==> config.mk <==
export PLATFORM = asap7
export DESIGN_NAME = riscv_multicycle_ctrl
export DESIGN_NICKNAME = d
export VERILOG_FILES = /design/src/rtl/riscv_pkg.sv /design/src/rtl/riscv_wait_timer.sv /design/src/rtl/riscv_multicycle_ctrl.sv
export SDC_FILE = /design/constraint.sdc
export NUM_CORES = 1
export LEC_CHECK = 0
export ABC_CLOCK_PERIOD_IN_PS = 1280
export BUFFER_PORTS_ARGS = -buffer_cell BUFx2_ASAP7_75t_R
export CAP_MARGIN = 30
export CORE_MARGIN = 0.75
export CORE_UTILIZATION = 30
export CORNER = WC
export CTS_BUF_LIST = BUFx4_ASAP7_75t_R
export DETAILED_ROUTE_END_ITERATION = 10
export SLEW_MARGIN = 20
export SYNTH_ARGS = -nofsm -noshare
export SYNTH_HDL_FRONTEND = slang
export SYNTH_SLANG_ARGS = --single-unit
==> constraint.sdc <==
# times in ps, capacitances in fF
create_clock -name clk -period 1280 [get_ports clk]
set_input_delay 256 -clock clk [delete_from_list [all_inputs] [get_ports clk]]
set_output_delay 256 -clock clk [all_outputs]
set_load 2 [all_outputs]
==> src/rtl/riscv_pkg.sv <==
// Shared encodings for the multi-cycle RISC-V core: FSM states, opcodes,
// ALU mux selects and the control-word payload driven by the sequencer.
package riscv_pkg;

  typedef enum logic [3:0] {
    S_RESET  = 4'd0,
    S_FETCH  = 4'd1,
    S_DECODE = 4'd2,
    S_MEMADR = 4'd3,
    S_MEMRD  = 4'd4,
    S_MEMWB  = 4'd5,
    S_MEMWR  = 4'd6,
    S_EXEC_R = 4'd7,
    S_EXEC_I = 4'd8,
    S_ALUWB  = 4'd9,
    S_ERROR  = 4'd10,
    S_BRANCH = 4'd11
  } state_t;

  localparam logic [6:0] OP_LOAD   = 7'b0000011;
  localparam logic [6:0] OP_STORE  = 7'b0100011;
  localparam logic [6:0] OP_RTYPE  = 7'b0110011;
  localparam logic [6:0] OP_ITYPE  = 7'b0010011;
  localparam logic [6:0] OP_BRANCH = 7'b1100011;

  localparam logic [1:0] ALU_SRC_A_PC    = 2'b00;
  localparam logic [1:0] ALU_SRC_A_OLDPC = 2'b01;
  localparam logic [1:0] ALU_SRC_A_REG   = 2'b10;

  localparam logic [1:0] ALU_SRC_B_REG  = 2'b00;
  localparam logic [1:0] ALU_SRC_B_IMM  = 2'b01;
  localparam logic [1:0] ALU_SRC_B_FOUR = 2'b10;

  localparam logic [1:0] ALUOP_ADD   = 2'b00;
  localparam logic [1:0] ALUOP_SUB   = 2'b01;
  localparam logic [1:0] ALUOP_FUNCT = 2'b10;

  // Full set of datapath controls produced each cycle by the sequencer.
  typedef struct packed {
    logic       pc_write;
    logic       ir_write;
    logic       iord;
    logic       mem_read;
    logic       mem_write;
    logic       reg_write;
    logic       mem_to_reg;
    logic [1:0] alu_src_a;
    logic [1:0] alu_src_b;
    logic [1:0] alu_op;
    logic       pc_src;
    logic       instr_done;
    logic       illegal_op;
    logic       mem_timeout;
  } ctrl_t;

  localparam ctrl_t CTRL_IDLE = '0;

  // States that own the memory port and may stall on mem_ready.
  function automatic logic is_wait_state(input state_t s);
    return (s == S_FETCH) || (s == S_MEMRD) || (s == S_MEMWR);
  endfunction

endpackage

==> src/rtl/riscv_wait_timer.sv <==
// Counts consecutive stalled cycles of a memory state; expire flags the
// last permitted stall cycle so the sequencer can divert to ERROR.
module riscv_wait_timer #(
  parameter int unsigned MAX_WAIT = 16
) (
  input  logic clk,
  input  logic rst,
  input  logic clear,
  input  logic enable,
  output logic expire
);

  localparam int unsigned CNT_W = $clog2(MAX_WAIT + 1);

  logic [CNT_W-1:0] count;

  always_ff @(posedge clk or posedge rst) begin
    if (rst) begin
      count <= '0;
    end else if (clear) begin
      count <= '0;
    end else if (enable) begin
      count <= count + CNT_W'(1);
    end
  end

  assign expire = (count == CNT_W'(MAX_WAIT - 1));

endmodule

==> src/rtl/riscv_multicycle_ctrl.sv <==
// Multi-cycle control sequencer: walks fetch/decode/execute/memory/writeback
// states, driving the shared ALU and unified memory port selects.
module riscv_multicycle_ctrl #(
  parameter int unsigned MAX_WAIT = 16
) (
  input  logic       clk,
  input  logic       rst,
  input  logic [6:0] opcode,
  input  logic       zero,
  input  logic       mem_ready,
  output logic       pc_write,
  output logic       ir_write,
  output logic       iord,
  output logic       mem_read,
  output logic       mem_write,
  output logic       reg_write,
  output logic       mem_to_reg,
  output logic [1:0] alu_src_a,
  output logic [1:0] alu_src_b,
  output logic [1:0] alu_op,
  output logic       pc_src,
  output logic       instr_done,
  output logic       illegal_op,
  output logic       mem_timeout,
  output logic [3:0] state_o
);

  import riscv_pkg::*;

  state_t state;
  state_t state_next;
  ctrl_t  ctrl;
  logic   timer_clear;
  logic   timer_enable;
  logic   timer_expire;

  riscv_wait_timer #(
    .MAX_WAIT (MAX_WAIT)
  ) u_wait_timer (
    .clk    (clk),
    .rst    (rst),
    .clear  (timer_clear),
    .enable (timer_enable),
    .expire (timer_expire)
  );

  // Stall count is per visit: any transition restarts it.
  assign timer_enable = is_wait_state(state) && !mem_ready;
  assign timer_clear  = (state_next != state);

  always_ff @(posedge clk or posedge rst) begin
    if (rst) begin
      state <= S_RESET;
    end else begin
      state <= state_next;
    end
  end

  always_comb begin
    state_next = state;
    ctrl       = CTRL_IDLE;
    unique case (state)
      S_RESET: begin
        state_next = S_FETCH;
      end
      S_FETCH: begin
        ctrl.mem_read  = 1'b1;
        ctrl.iord      = 1'b0;
        ctrl.alu_src_a = ALU_SRC_A_PC;
        ctrl.alu_src_b = ALU_SRC_B_FOUR;
        ctrl.alu_op    = ALUOP_ADD;
        // IR captures the word and PC takes PC+4 in the same ready cycle.
        if (mem_ready) begin
          ctrl.ir_write = 1'b1;
          ctrl.pc_write = 1'b1;
          state_next    = S_DECODE;
        end else if (timer_expire) begin
          state_next = S_ERROR;
        end
      end
      S_DECODE: begin
        ctrl.alu_src_a = ALU_SRC_A_OLDPC;
        ctrl.alu_src_b = ALU_SRC_B_IMM;
        ctrl.alu_op    = ALUOP_ADD;
        case (opcode)
          OP_LOAD, OP_STORE: state_next = S_MEMADR;
          OP_RTYPE:          state_next = S_EXEC_R;
          OP_ITYPE:          state_next = S_EXEC_I;
          OP_BRANCH:         state_next = S_BRANCH;
          default: begin
            ctrl.illegal_op = 1'b1;
            ctrl.instr_done = 1'b1;
            state_next      = S_FETCH;
          end
        endcase
      end
      S_MEMADR: begin
        ctrl.alu_src_a = ALU_SRC_A_REG;
        ctrl.alu_src_b = ALU_SRC_B_IMM;
        ctrl.alu_op    = ALUOP_ADD;
        state_next     = (opcode == OP_STORE) ? S_MEMWR : S_MEMRD;
      end
      S_MEMRD: begin
        ctrl.mem_read = 1'b1;
        ctrl.iord     = 1'b1;
        if (mem_ready) begin
          state_next = S_MEMWB;
        end else if (timer_expire) begin
          state_next = S_ERROR;
        end
      end
      S_MEMWB: begin
        ctrl.reg_write  = 1'b1;
        ctrl.mem_to_reg = 1'b1;
        ctrl.instr_done = 1'b1;
        state_next      = S_FETCH;
      end
      S_MEMWR: begin
        ctrl.mem_write = 1'b1;
        ctrl.iord      = 1'b1;
        if (mem_ready) begin
          ctrl.instr_done = 1'b1;
          state_next      = S_FETCH;
        end else if (timer_expire) begin
          state_next = S_ERROR;
        end
      end
      S_EXEC_R: begin
        ctrl.alu_src_a = ALU_SRC_A_REG;
        ctrl.alu_src_b = ALU_SRC_B_REG;
        ctrl.alu_op    = ALUOP_FUNCT;
        state_next     = S_ALUWB;
      end
      S_EXEC_I: begin
        ctrl.alu_src_a = ALU_SRC_A_REG;
        ctrl.alu_src_b = ALU_SRC_B_IMM;
        ctrl.alu_op    = ALUOP_FUNCT;
        state_next     = S_ALUWB;
      end
      S_ALUWB: begin
        ctrl.reg_write  = 1'b1;
        ctrl.mem_to_reg = 1'b0;
        ctrl.instr_done = 1'b1;
        state_next      = S_FETCH;
      end
      S_BRANCH: begin
        ctrl.alu_src_a  = ALU_SRC_A_REG;
        ctrl.alu_src_b  = ALU_SRC_B_REG;
        ctrl.alu_op     = ALUOP_SUB;
        ctrl.pc_src     = 1'b1;
        ctrl.pc_write   = zero;
        ctrl.instr_done = 1'b1;
        state_next      = S_FETCH;
      end
      S_ERROR: begin
        // Terminal until reset; inputs are deliberately ignored.
        ctrl.mem_timeout = 1'b1;
      end
      default: begin
        state_next = S_RESET;
      end
    endcase
  end

  assign pc_write    = ctrl.pc_write;
  assign ir_write    = ctrl.ir_write;
  assign iord        = ctrl.iord;
  assign mem_read    = ctrl.mem_read;
  assign mem_write   = ctrl.mem_write;
  assign reg_write   = ctrl.reg_write;
  assign mem_to_reg  = ctrl.mem_to_reg;
  assign alu_src_a   = ctrl.alu_src_a;
  assign alu_src_b   = ctrl.alu_src_b;
  assign alu_op      = ctrl.alu_op;
  assign pc_src      = ctrl.pc_src;
  assign instr_done  = ctrl.instr_done;
  assign illegal_op  = ctrl.illegal_op;
  assign mem_timeout = ctrl.mem_timeout;
  assign state_o     = state;

endmodule

==> results of run 1 <==
-- state kept, by name, indices dropped and copies added, names as in the netlist --
register            flops
u_wait_timer.count      5
state_o                 4
-- cell usage after synthesis, types with 3 or more instances --
cell	number	area, um^2
OA21x2	5	0.510
NAND2x1	9	0.787
OAI21x1	3	0.350
AOI221x1	3	0.612
OR3x1	5	0.437
AND3x1	10	0.875
DFFASRHQNx1	9	3.41
AND4x1	4	0.408
AND5x1	4	0.467
INVx1	9	0.394
AND2x2	6	0.525
BUFx2	10	0.729
OR4x1	7	0.714
OA211x2	3	0.350
AO21x1	7	0.612
-- per-layer routing --
metal / vias to the layer above / global-route usage [%]
M6: 0 / 0
M7: - / 0
M3: 84 / 12.2
M2: 716 / 14.7
M1: 499 / -
M5: 0 / 1.37
M4: 13 / 1.72
-- worst max-delay path, cell delays in order, from the launching register on --
cell and delay, ps:
DFFASRHQNx1 138, INVx1 92, AND2x2 56, OA211x2 50, OR4x1 56, BUFx2 35
-- where the power goes --
group | internal (mW) | total, mW | switching, mW
Sequential | 0.00784 | 0.0135 | 0.00566
Clock | 0.00435 | 0.00645 | 0.00210
Combinational | 0.0211 | 0.0431 | 0.0219
-- worst max path at each step --
| stage | from | to |
|---|---|---|
| 6_report | state_o[3]$_DFF_PP0_ | instr_done |
| 5_1_grt | state_o[3]$_DFF_PP0_ | instr_done |
| 4_1_cts | state_o[3]$_DFF_PP0_ | instr_done |
| 3_5_place_dp | opcode[4] | instr_done |
| 3_3_place_gp | opcode[4] | instr_done |
| 2_1_floorplan | opcode[0] | instr_done |
-- cell type report --
| cell class | instances | area (um^2) |
|---|---|---|
| fillers | 253 | 29.1 |
| well taps | 50 | 1.46 |
| tie cells | 9 | 0.394 |
| clock buffers | 4 | 0.408 |
| inverters | 13 | 0.700 |
| flip-flops and latches | 9 | 3.41 |
| multi-input cells | 87 | 9.62 |
| repair buffers | 31 | 2.26 |
-- through the flow --
stage,hold slack (ps),area (um^2),power [mW]
floorplan,137,15.2,0.0496
global placement,147,17.8,0.0563
detailed placement,149,17.8,0.0567
CTS,149,18.3,0.0634
global route,157,18.3,0.0661
finish,149,18.3,0.0631
-- kinds of logic (layout without fill, tap and decap cells) --
family | after synthesis | count (layout) | share of synthesized area (%)
other | 1 | 9 | 0.295
AO/OA/AOI/OAI | 29 | 29 | 24.9
buffers and inverters | 26 | 48 | 11.8
XOR/XNOR | 4 | 4 | 4.33
flip-flops | 9 | 9 | 23.0
AND/OR/NAND/NOR | 54 | 54 | 35.7
==> results_dict.tcl, run 1 <==
set metrics [dict create \
    status "complete, no violations" \
    timing.reg2reg.setup_slack_ps 692 \
    gp_routability_congestion 0.587 \
    fin_worst_skew_ps 2.38 \
    reg2regPathDepth 7 \
    fp.dieArea_um2 72.8 \
    final_common_cell "BUFx2" \
    pre_cts_slack_ps 562 \
    clock_sinks 9 \
    postCtsSetupRepairBufs 0 \
    finalSetupTns_ps 0 \
    drive_gt1_share_pct 41.8 \
    postSynthCellCount 123 \
    number_of_cells_after_detailed_placement 199 \
    ys_dominant_reg_cell "DFFASRHQNx1" \
    max_freq_ghz 1.33 \
    worstHoldPathCells 3 \
    maxUsedRoutingLayer "M5" \
    layout_setup_ws_ps 528 \
    syn-cell-area_um2 14.8 \
    vias 1312 \
    post-route-min-period_ps 752 \
    whs_endpoint "u_wait_timer.count[1]$_DFFE_PP0P_" \
    maxSlewHeadroom_pct 38.3 \
    vdd_drop_max_uv 540 \
    io_pins 32 \
    grt_start_max_net_pins 15 \
    drc 0 \
    routed-wl-m4_um 45 \
    number_of_buffers_inserted_during_clock_tree_synthesis 3 \
    cts_h_tree_lvls 1 \
    dr.pass1.iters 4 \
    fp-row-count 25 \
    nNetsFinal 165 \
    m3_length_um 161 \
    post_route_ant_nets 0 \
    wl_per_cell_um 1.74 \
    grt_setup_unrepaired "false" \
    start_util_pct 31.3 \
    tritoncts "built" \
    wl_m2_um 137 \
    hold_viol_final 0 \
    timing.rr.start "state_o[3]$_DFF_PP0_" \
    overflow 0 \
    clk_pin_slew_ps 20 \
    critPathCaptureType "output pin" \
    detailedPlacementHpwl_um 276 \
    holdCritStartpoint "u_wait_timer.count[1]$_DFFE_PP0P_" \
    synth-seq-area-share_pct 23.0 \
    synthesis.area_per_instance_um2 0.121 \
    setup.worst_path.class "reg -> out" \
    number_of_cells_in_the_finished_layout_apart_from_fillers 203 \
    clock_tree.buffer_depth 2 \
    port-buffer-count 31 \
    crit_fanout 12 \
    crit_path_start_kind "flop" \
    yosys_reg_bits 9 \
    post_synth_num_cell_types 35 \
    die_h_um 8.53 \
    clkLatencyLatePin_ps 66 \
    holdCritPathClass "reg -> reg" \
    final_min_period_over_clock_period_pct 58.7 \
    fin_max_slew_vios 0 \
    clock_tree.root_cell "BUFx4" \
    drt_iter0_drc 20 \
    async_flop_share_pct 100 \
    fin_util_pct 38.5 \
    crit-reg2reg-capture "u_wait_timer.count[2]$_DFFE_PP0P_" \
    cp_data_required_time_ps 1024 \
    die-width_um 8.53 \
    worst_path_arrival_time_ps 496 \
    drt-vias-per-instance 6.46 \
    areaGrowthSynthToFinish_pct 23.1 \
    p_leak_nw 202 \
    grt_util_all_layers_pct 6.20 \
    cts_repair_resize_count 0 \
    antennaDiodeCount 0 \
    layout.cells.most_common_list "BUFx2 (31), AND3x1 (10)" \
    first_global_vias 1254 \
    timing.final.setup_violations 0 \
    tightest_slew_ps 197 \
    power-per-cell-area_mw_per_mm2 3450 \
    ys_warn_count 1 \
    final_wirelength_um 354 \
    max-cap-violations 0 \
    ctsHoldBuffers 0 \
    grt_pass1_wl_um 569 \
    fp.coreArea_um2 47.4 \
]
Power figures use the tool's default switching activity.
==> inputs of run 2 (changes only) <==
--- a/config.mk
+++ b/config.mk
@@ -5,7 +5,7 @@
 export SDC_FILE = /design/constraint.sdc
 export NUM_CORES = 1
 export LEC_CHECK = 0
-export ABC_CLOCK_PERIOD_IN_PS = 1280
+export ABC_CLOCK_PERIOD_IN_PS = 690
 export BUFFER_PORTS_ARGS = -buffer_cell BUFx2_ASAP7_75t_R
 export CAP_MARGIN = 30
 export CORE_MARGIN = 0.75
==> constraint.sdc (replaced) <==
# times in ps, capacitances in fF
create_clock -name clk -period 690 [get_ports clk]
set_input_delay 138 -clock clk [delete_from_list [all_inputs] [get_ports clk]]
set_output_delay 138 -clock clk [all_outputs]
set_load 2 [all_outputs]
==> results_dict.tcl, run 2 (synthesis results as in run 1) <==
set metrics [dict create \
    first_global_vias 1187 \
    post_route_ant_nets 0 \
    die-width_um 8.53 \
    tightest_slew_ps 161 \
    drt_iter0_drc 35 \
    final_wirelength_um 356 \
    reg2regPathDepth 7 \
    post-route-min-period_ps 576 \
    combinationalPowerShare_pct 71.7 \
    number_of_buffers_inserted_during_clock_tree_synthesis 3 \
    ctsHoldBuffers 0 \
    hold_viol_final 0 \
    max_reg_flops 5 \
    critPathCaptureType "output pin" \
    detailedPlacementHpwl_um 289 \
    final_common_cell "BUFx2" \
    timing.final.setup_violations 0 \
    fp.coreArea_um2 47.4 \
    crit_path_start_kind "flop" \
    fp.dieArea_um2 72.8 \
    start_util_pct 31.3 \
    clkLatencyLatePin_ps 66 \
    antennaDiodeCount 0 \
    max-cap-violations 0 \
    clock_sinks 9 \
    final_cell_area_um2 18.5 \
    clock_tree.root_cell "BUFx4" \
    power-per-cell-area_mw_per_mm2 6410 \
    placement.cell_area_um2 18.1 \
    drc 0 \
    critical-path-max-stage-delay_ps 151 \
    fp-row-count 25 \
    tritoncts "built" \
    cp_data_required_time_ps 552 \
    internal_power_contribution_mw 0.0625 \
    critical_path.slowest_cell "DFFASRHQNx1" \
    pre_cts_slack_ps 162 \
    finalSetupTns_ps 0 \
    io_pins 32 \
    grt_pass1_wl_um 562 \
    cts_h_tree_lvls 1 \
    timing.reg2reg.setup_slack_ps 157 \
    holdCritPathClass "in -> async" \
    areaGrowthSynthToFinish_pct 24.6 \
    layout_setup_ws_ps 114 \
    die_h_um 8.53 \
    fin_worst_skew_ps 2.11 \
    drt-vias-per-instance 6.41 \
    layout.cells.most_common_list "BUFx2 (34), AND3x1 (10)" \
    wl_per_cell_um 1.73 \
    p_leak_nw 206 \
    clk_pin_slew_ps 20 \
    grt.busiest_layer "M2" \
    max_freq_ghz 1.74 \
    dr.pass1.iters 2 \
    vdd_drop_max_uv 1150 \
    setup.worst_path.class "reg -> out" \
    drive_gt1_share_pct 42.9 \
    grt_use_m2_pct 13.8 \
    m3_usage_pct 13.0 \
    grt_util_all_layers_pct 6.31 \
    postCtsSetupRepairBufs 0 \
    crit_fanout 13 \
    nNetsFinal 168 \
    grt_start_max_net_pins 14 \
    fillers 271 \
    clock_tree.buffer_depth 2 \
    netSwitchingPower_mw 0.0557 \
    port-buffer-count 31 \
    worst_hold_slack_ps 97.9 \
    grt_setup_unrepaired "false" \
    gp_routability_congestion 0.559 \
    power_frac_clock_pct 10.1 \
    multi_input_area_um2 9.62 \
    overflow 0 \
    switching_share_pct 47.0 \
    fin_max_slew_vios 0 \
    maxSlewHeadroom_pct 49.5 \
    seqPwrFrac_pct 18.2 \
    worstPathCellList "NOR2x1 -> AND3x1 -> OR4x1 -> BUFx2" \
    fin_util_pct 39.0 \
    status "complete, no violations" \
    worst_path_arrival_time_ps 438 \
    cts_repair_resize_count 0 \
    vias 1321 \
    m4_usage_pct 1.66 \
    timing.rr.start "state_o[0]$_DFF_PP0_" \
    final_min_period_over_clock_period_pct 83.5 \
    crit-reg2reg-capture "u_wait_timer.count[0]$_DFFE_PP0P_" \
    register_area_um2 3.41 \
    largest-register "u_wait_timer.count" \
]
==> run 2: changes by cell type in the layout (fill, tap and decap cells not counted), sizes merged <==
cell	before	now
BUF	35	38
==> run 2: worst max-delay path by stage <==
stage / depth (start not counted) / to / from / slack [ps]
finish: 4 / instr_done / state_o[1]$_DFF_PP0_ / 114
global route: 4 / instr_done / state_o[1]$_DFF_PP0_ / 97
CTS: 4 / instr_done / state_o[1]$_DFF_PP0_ / 115
detailed placement: 7 / u_wait_timer.count[0]$_DFFE_PP0P_ / state_o[0]$_DFF_PP0_ / 162
global placement: 7 / u_wait_timer.count[0]$_DFFE_PP0P_ / state_o[0]$_DFF_PP0_ / 161
floorplan: 8 / u_wait_timer.count[0]$_DFFE_PP0P_ / state_o[0]$_DFF_PP0_ / 197
==> run 2: through the flow <==
step,cells,power (mW)
4_1_cts,206,0.119
5_1_grt,206,0.124
3_5_place_dp,202,0.106
6_report,206,0.118
2_1_floorplan,131,0.0919
3_3_place_gp,202,0.106
==> run 2: final cells by class <==
class / instances / area share (%)
Timing Repair Buffer: 34 / 13.4
Tap cell: 50 / 7.89
Tie cell: 9 / 2.13
Inverter: 13 / 3.79
Sequential cell: 9 / 18.5
Multi-Input combinational cell: 87 / 52.1
Clock buffer: 4 / 2.21
==> run 2: per-layer routing <==
layer | vias to the layer above | routed length (um)
M1 | 505 | -
M2 | 730 | 129
M3 | 72 | 173
M4 | 14 | 41
M5 | 0 | 11
M6 | 0 | 0
M7 | - | 0
==> run 2: power by group through the flow <==
| stage | clock, mW | combinational (mW) | sequential [mW] |
|---|---|---|---|
| 2_1_floorplan | 0 | 0.0729 | 0.0191 |
| 3_5_place_dp | 0 | 0.0846 | 0.0218 |
| 5_1_grt | 0.0127 | 0.0894 | 0.0220 |
| 3_3_place_gp | 0 | 0.0841 | 0.0216 |
| 6_report | 0.0119 | 0.0850 | 0.0216 |
| 4_1_cts | 0.0122 | 0.0850 | 0.0215 |
==> run 2: worst max-delay path: cells and delay by family, from the launching register on <==
kind | cells | cell delay (ps)
AND/OR/NAND/NOR | 3 | 183
flip-flops | 1 | 151
buffers and inverters | 1 | 36
==> inputs of run 3 (changes only) <==
--- a/config.mk
+++ b/config.mk
@@ -5,7 +5,7 @@
 export SDC_FILE = /design/constraint.sdc
 export NUM_CORES = 1
 export LEC_CHECK = 0
-export ABC_CLOCK_PERIOD_IN_PS = 690
+export ABC_CLOCK_PERIOD_IN_PS = 540
 export BUFFER_PORTS_ARGS = -buffer_cell BUFx2_ASAP7_75t_R
 export CAP_MARGIN = 30
 export CORE_MARGIN = 0.75
==> constraint.sdc (replaced) <==
# times in ps, capacitances in fF
create_clock -name clk -period 540 [get_ports clk]
set_input_delay 108 -clock clk [delete_from_list [all_inputs] [get_ports clk]]
set_output_delay 108 -clock clk [all_outputs]
set_load 2 [all_outputs]
==> results_dict.tcl, run 3 (synthesis results as in run 1) <==
set metrics [dict create \
    worstPathCellList "INVx4 -> BUFx2 -> AND3x1 -> AND2x4 -> AO21x1 -> BUFx2" \
    tightest_slew_ps 127 \
    critPathCaptureType "output pin" \
    die_h_um 8.53 \
    dr.pass1.iters 2 \
    routed-wl-m4_um 48 \
    worst_hold_slack_ps 68.4 \
    reg2regPathDepth 6 \
    timing.reg2reg.setup_slack_ps 64 \
    internal_power_contribution_mw 0.0852 \
    timing.rr.start "state_o[0]$_DFF_PP0_" \
    grt_util_all_layers_pct 6.66 \
    wl_per_cell_um 1.77 \
    largest-register "u_wait_timer.count" \
    maxSlewHeadroom_pct 60.4 \
    cpMostUsedCell "BUFx2" \
    fin_worst_skew_ps 2.74 \
    crit_fanout 8 \
    pre_cts_slack_ps 54.3 \
    setup.worst_path.class "reg -> out" \
    power_frac_clock_pct 10.1 \
    critical_path.top_delay_family "flip-flops" \
    m3_length_um 184 \
    max_freq_ghz 1.90 \
    cts_h_tree_lvls 1 \
    areaGrowthSynthToFinish_pct 29.2 \
    critical_path_cell_count 6 \
    critical-path-max-stage-delay_ps 125 \
    hold_viol_final 0 \
    drc 0 \
    grt_setup_unrepaired "false" \
    vdd_drop_max_uv 1530 \
    combinationalPowerShare_pct 74.6 \
    detailedPlacementHpwl_um 310 \
    critical_path.slowest_cell "DFFASRHQNx1" \
    clock_tree.root_cell "BUFx4" \
    worst_path_arrival_time_ps 418 \
    number_of_buffers_inserted_during_clock_tree_synthesis 3 \
    start_util_pct 31.3 \
    timing.final.setup_violations 0 \
    io_pins 32 \
    layout.cells.most_common_list "BUFx2 (39), AND3x1 (10)" \
    nNetsFinal 176 \
    port-buffer-count 31 \
    wl_m2_um 138 \
    power-per-cell-area_mw_per_mm2 8280 \
    seqPwrFrac_pct 15.2 \
    drive_gt1_share_pct 45.7 \
    drt_iter0_drc 28 \
    max_reg_flops 5 \
    fp.coreArea_um2 47.4 \
    max-cap-violations 0 \
    finalPower_mw 0.159 \
    fin_util_pct 40.4 \
    die-width_um 8.53 \
    crit_path_start_kind "flop" \
    switching_share_pct 46.2 \
    layout_setup_ws_ps 13.6 \
    fp-row-count 25 \
    post-route-min-period_ps 526 \
    holdCritPathClass "in -> async" \
    drt-vias-per-instance 6.45 \
    netSwitchingPower_mw 0.0733 \
    cp.buffers_inverters 3 \
    grt_start_max_net_pins 12 \
    cp_data_required_time_ps 432 \
    clkLatencyLatePin_ps 68 \
    final_common_cell "BUFx2" \
    p_leak_nw 219 \
    final_wirelength_um 379 \
    crit-reg2reg-capture "u_wait_timer.count[2]$_DFFE_PP0P_" \
    post_route_ant_nets 0 \
    clock_sinks 9 \
    vias 1380 \
    clock_tree.buffer_depth 2 \
    antennaDiodeCount 0 \
    overflow 0 \
    grt_pass1_wl_um 595 \
    fillers 276 \
    first_global_vias 1245 \
    clk_pin_slew_ps 23 \
    fp.dieArea_um2 72.8 \
    final_min_period_over_clock_period_pct 97.5 \
    status "complete, no violations" \
    finalSetupTns_ps 0 \
    fin_max_slew_vios 0 \
    gp_routability_congestion 0.540 \
    tritoncts "built" \
]
-- run 3: changes by cell type in the layout (fill, tap and decap cells not counted) --
cell,previous run,this run
BUFx3,0,2
BUFx2,34,39
BUFx6f,0,1
-- run 3: metal layers --
layer	GRT usage (%)	part of all wire, %	up-vias
M7	0	0	-
M6	0	0	0
M5	1.31	2.1	0
M4	1.60	13	10
M3	13.8	49	100
M2	15.2	36	749
M1	-	-	521
-- run 3: worst reg2reg max path, delay by kind of cell (launching register included) --
| kind | cells | stage delay [ps] |
|---|---|---|
| buffers and inverters | 2 | 112 |
| flip-flops | 1 | 125 |
| XOR/XNOR | 1 | 53 |
| AND/OR/NAND/NOR | 3 | 158 |
-- run 3: worst max path at each step --
stage,from,to
2_1_floorplan,state_o[0]$_DFF_PP0_,u_wait_timer.count[0]$_DFFE_PP0P_
3_3_place_gp,state_o[0]$_DFF_PP0_,u_wait_timer.count[4]$_DFFE_PP0P_
3_5_place_dp,state_o[0]$_DFF_PP0_,u_wait_timer.count[2]$_DFFE_PP0P_
4_1_cts,state_o[0]$_DFF_PP0_,pc_write
5_1_grt,state_o[0]$_DFF_PP0_,pc_write
6_report,state_o[0]$_DFF_PP0_,pc_write
-- run 3: metrics by stage --
step / std cells / area [um^2]
after CTS: 211 / 18.8
final: 214 / 19.2
after floorplan: 131 / 15.2
after global routing: 214 / 19.2
after detailed placement: 207 / 18.4
after global placement: 207 / 18.4
-- run 3: layout make-up --
type	count	area, um^2	share of cell area, %
clock buffers	4	0.408	2.13
inverters	13	0.700	3.65
multi-input cells	87	9.62	50.2
flip-flops and latches	9	3.41	17.8
well taps	50	1.46	7.61
tie cells	9	0.394	2.05
repair buffers	42	3.16	16.5
-- run 3: power groups by stage --
stage	Combinational (mW)	Sequential, mW	Clock, mW
global placement	0.112	0.0261	0
CTS	0.113	0.0261	0.0161
finish	0.118	0.0242	0.0161
detailed placement	0.113	0.0263	0
global route	0.124	0.0245	0.0167
floorplan	0.0930	0.0244	0
-- run 3: repair_timing --
item                                    4_1_cts  5_1_grt
endpoints found under the setup margin        0        2
hold buffers                                  0        0
hold endpoints to repair                      0        0
setup buffers                                 0        3
resized for setup                             0        1
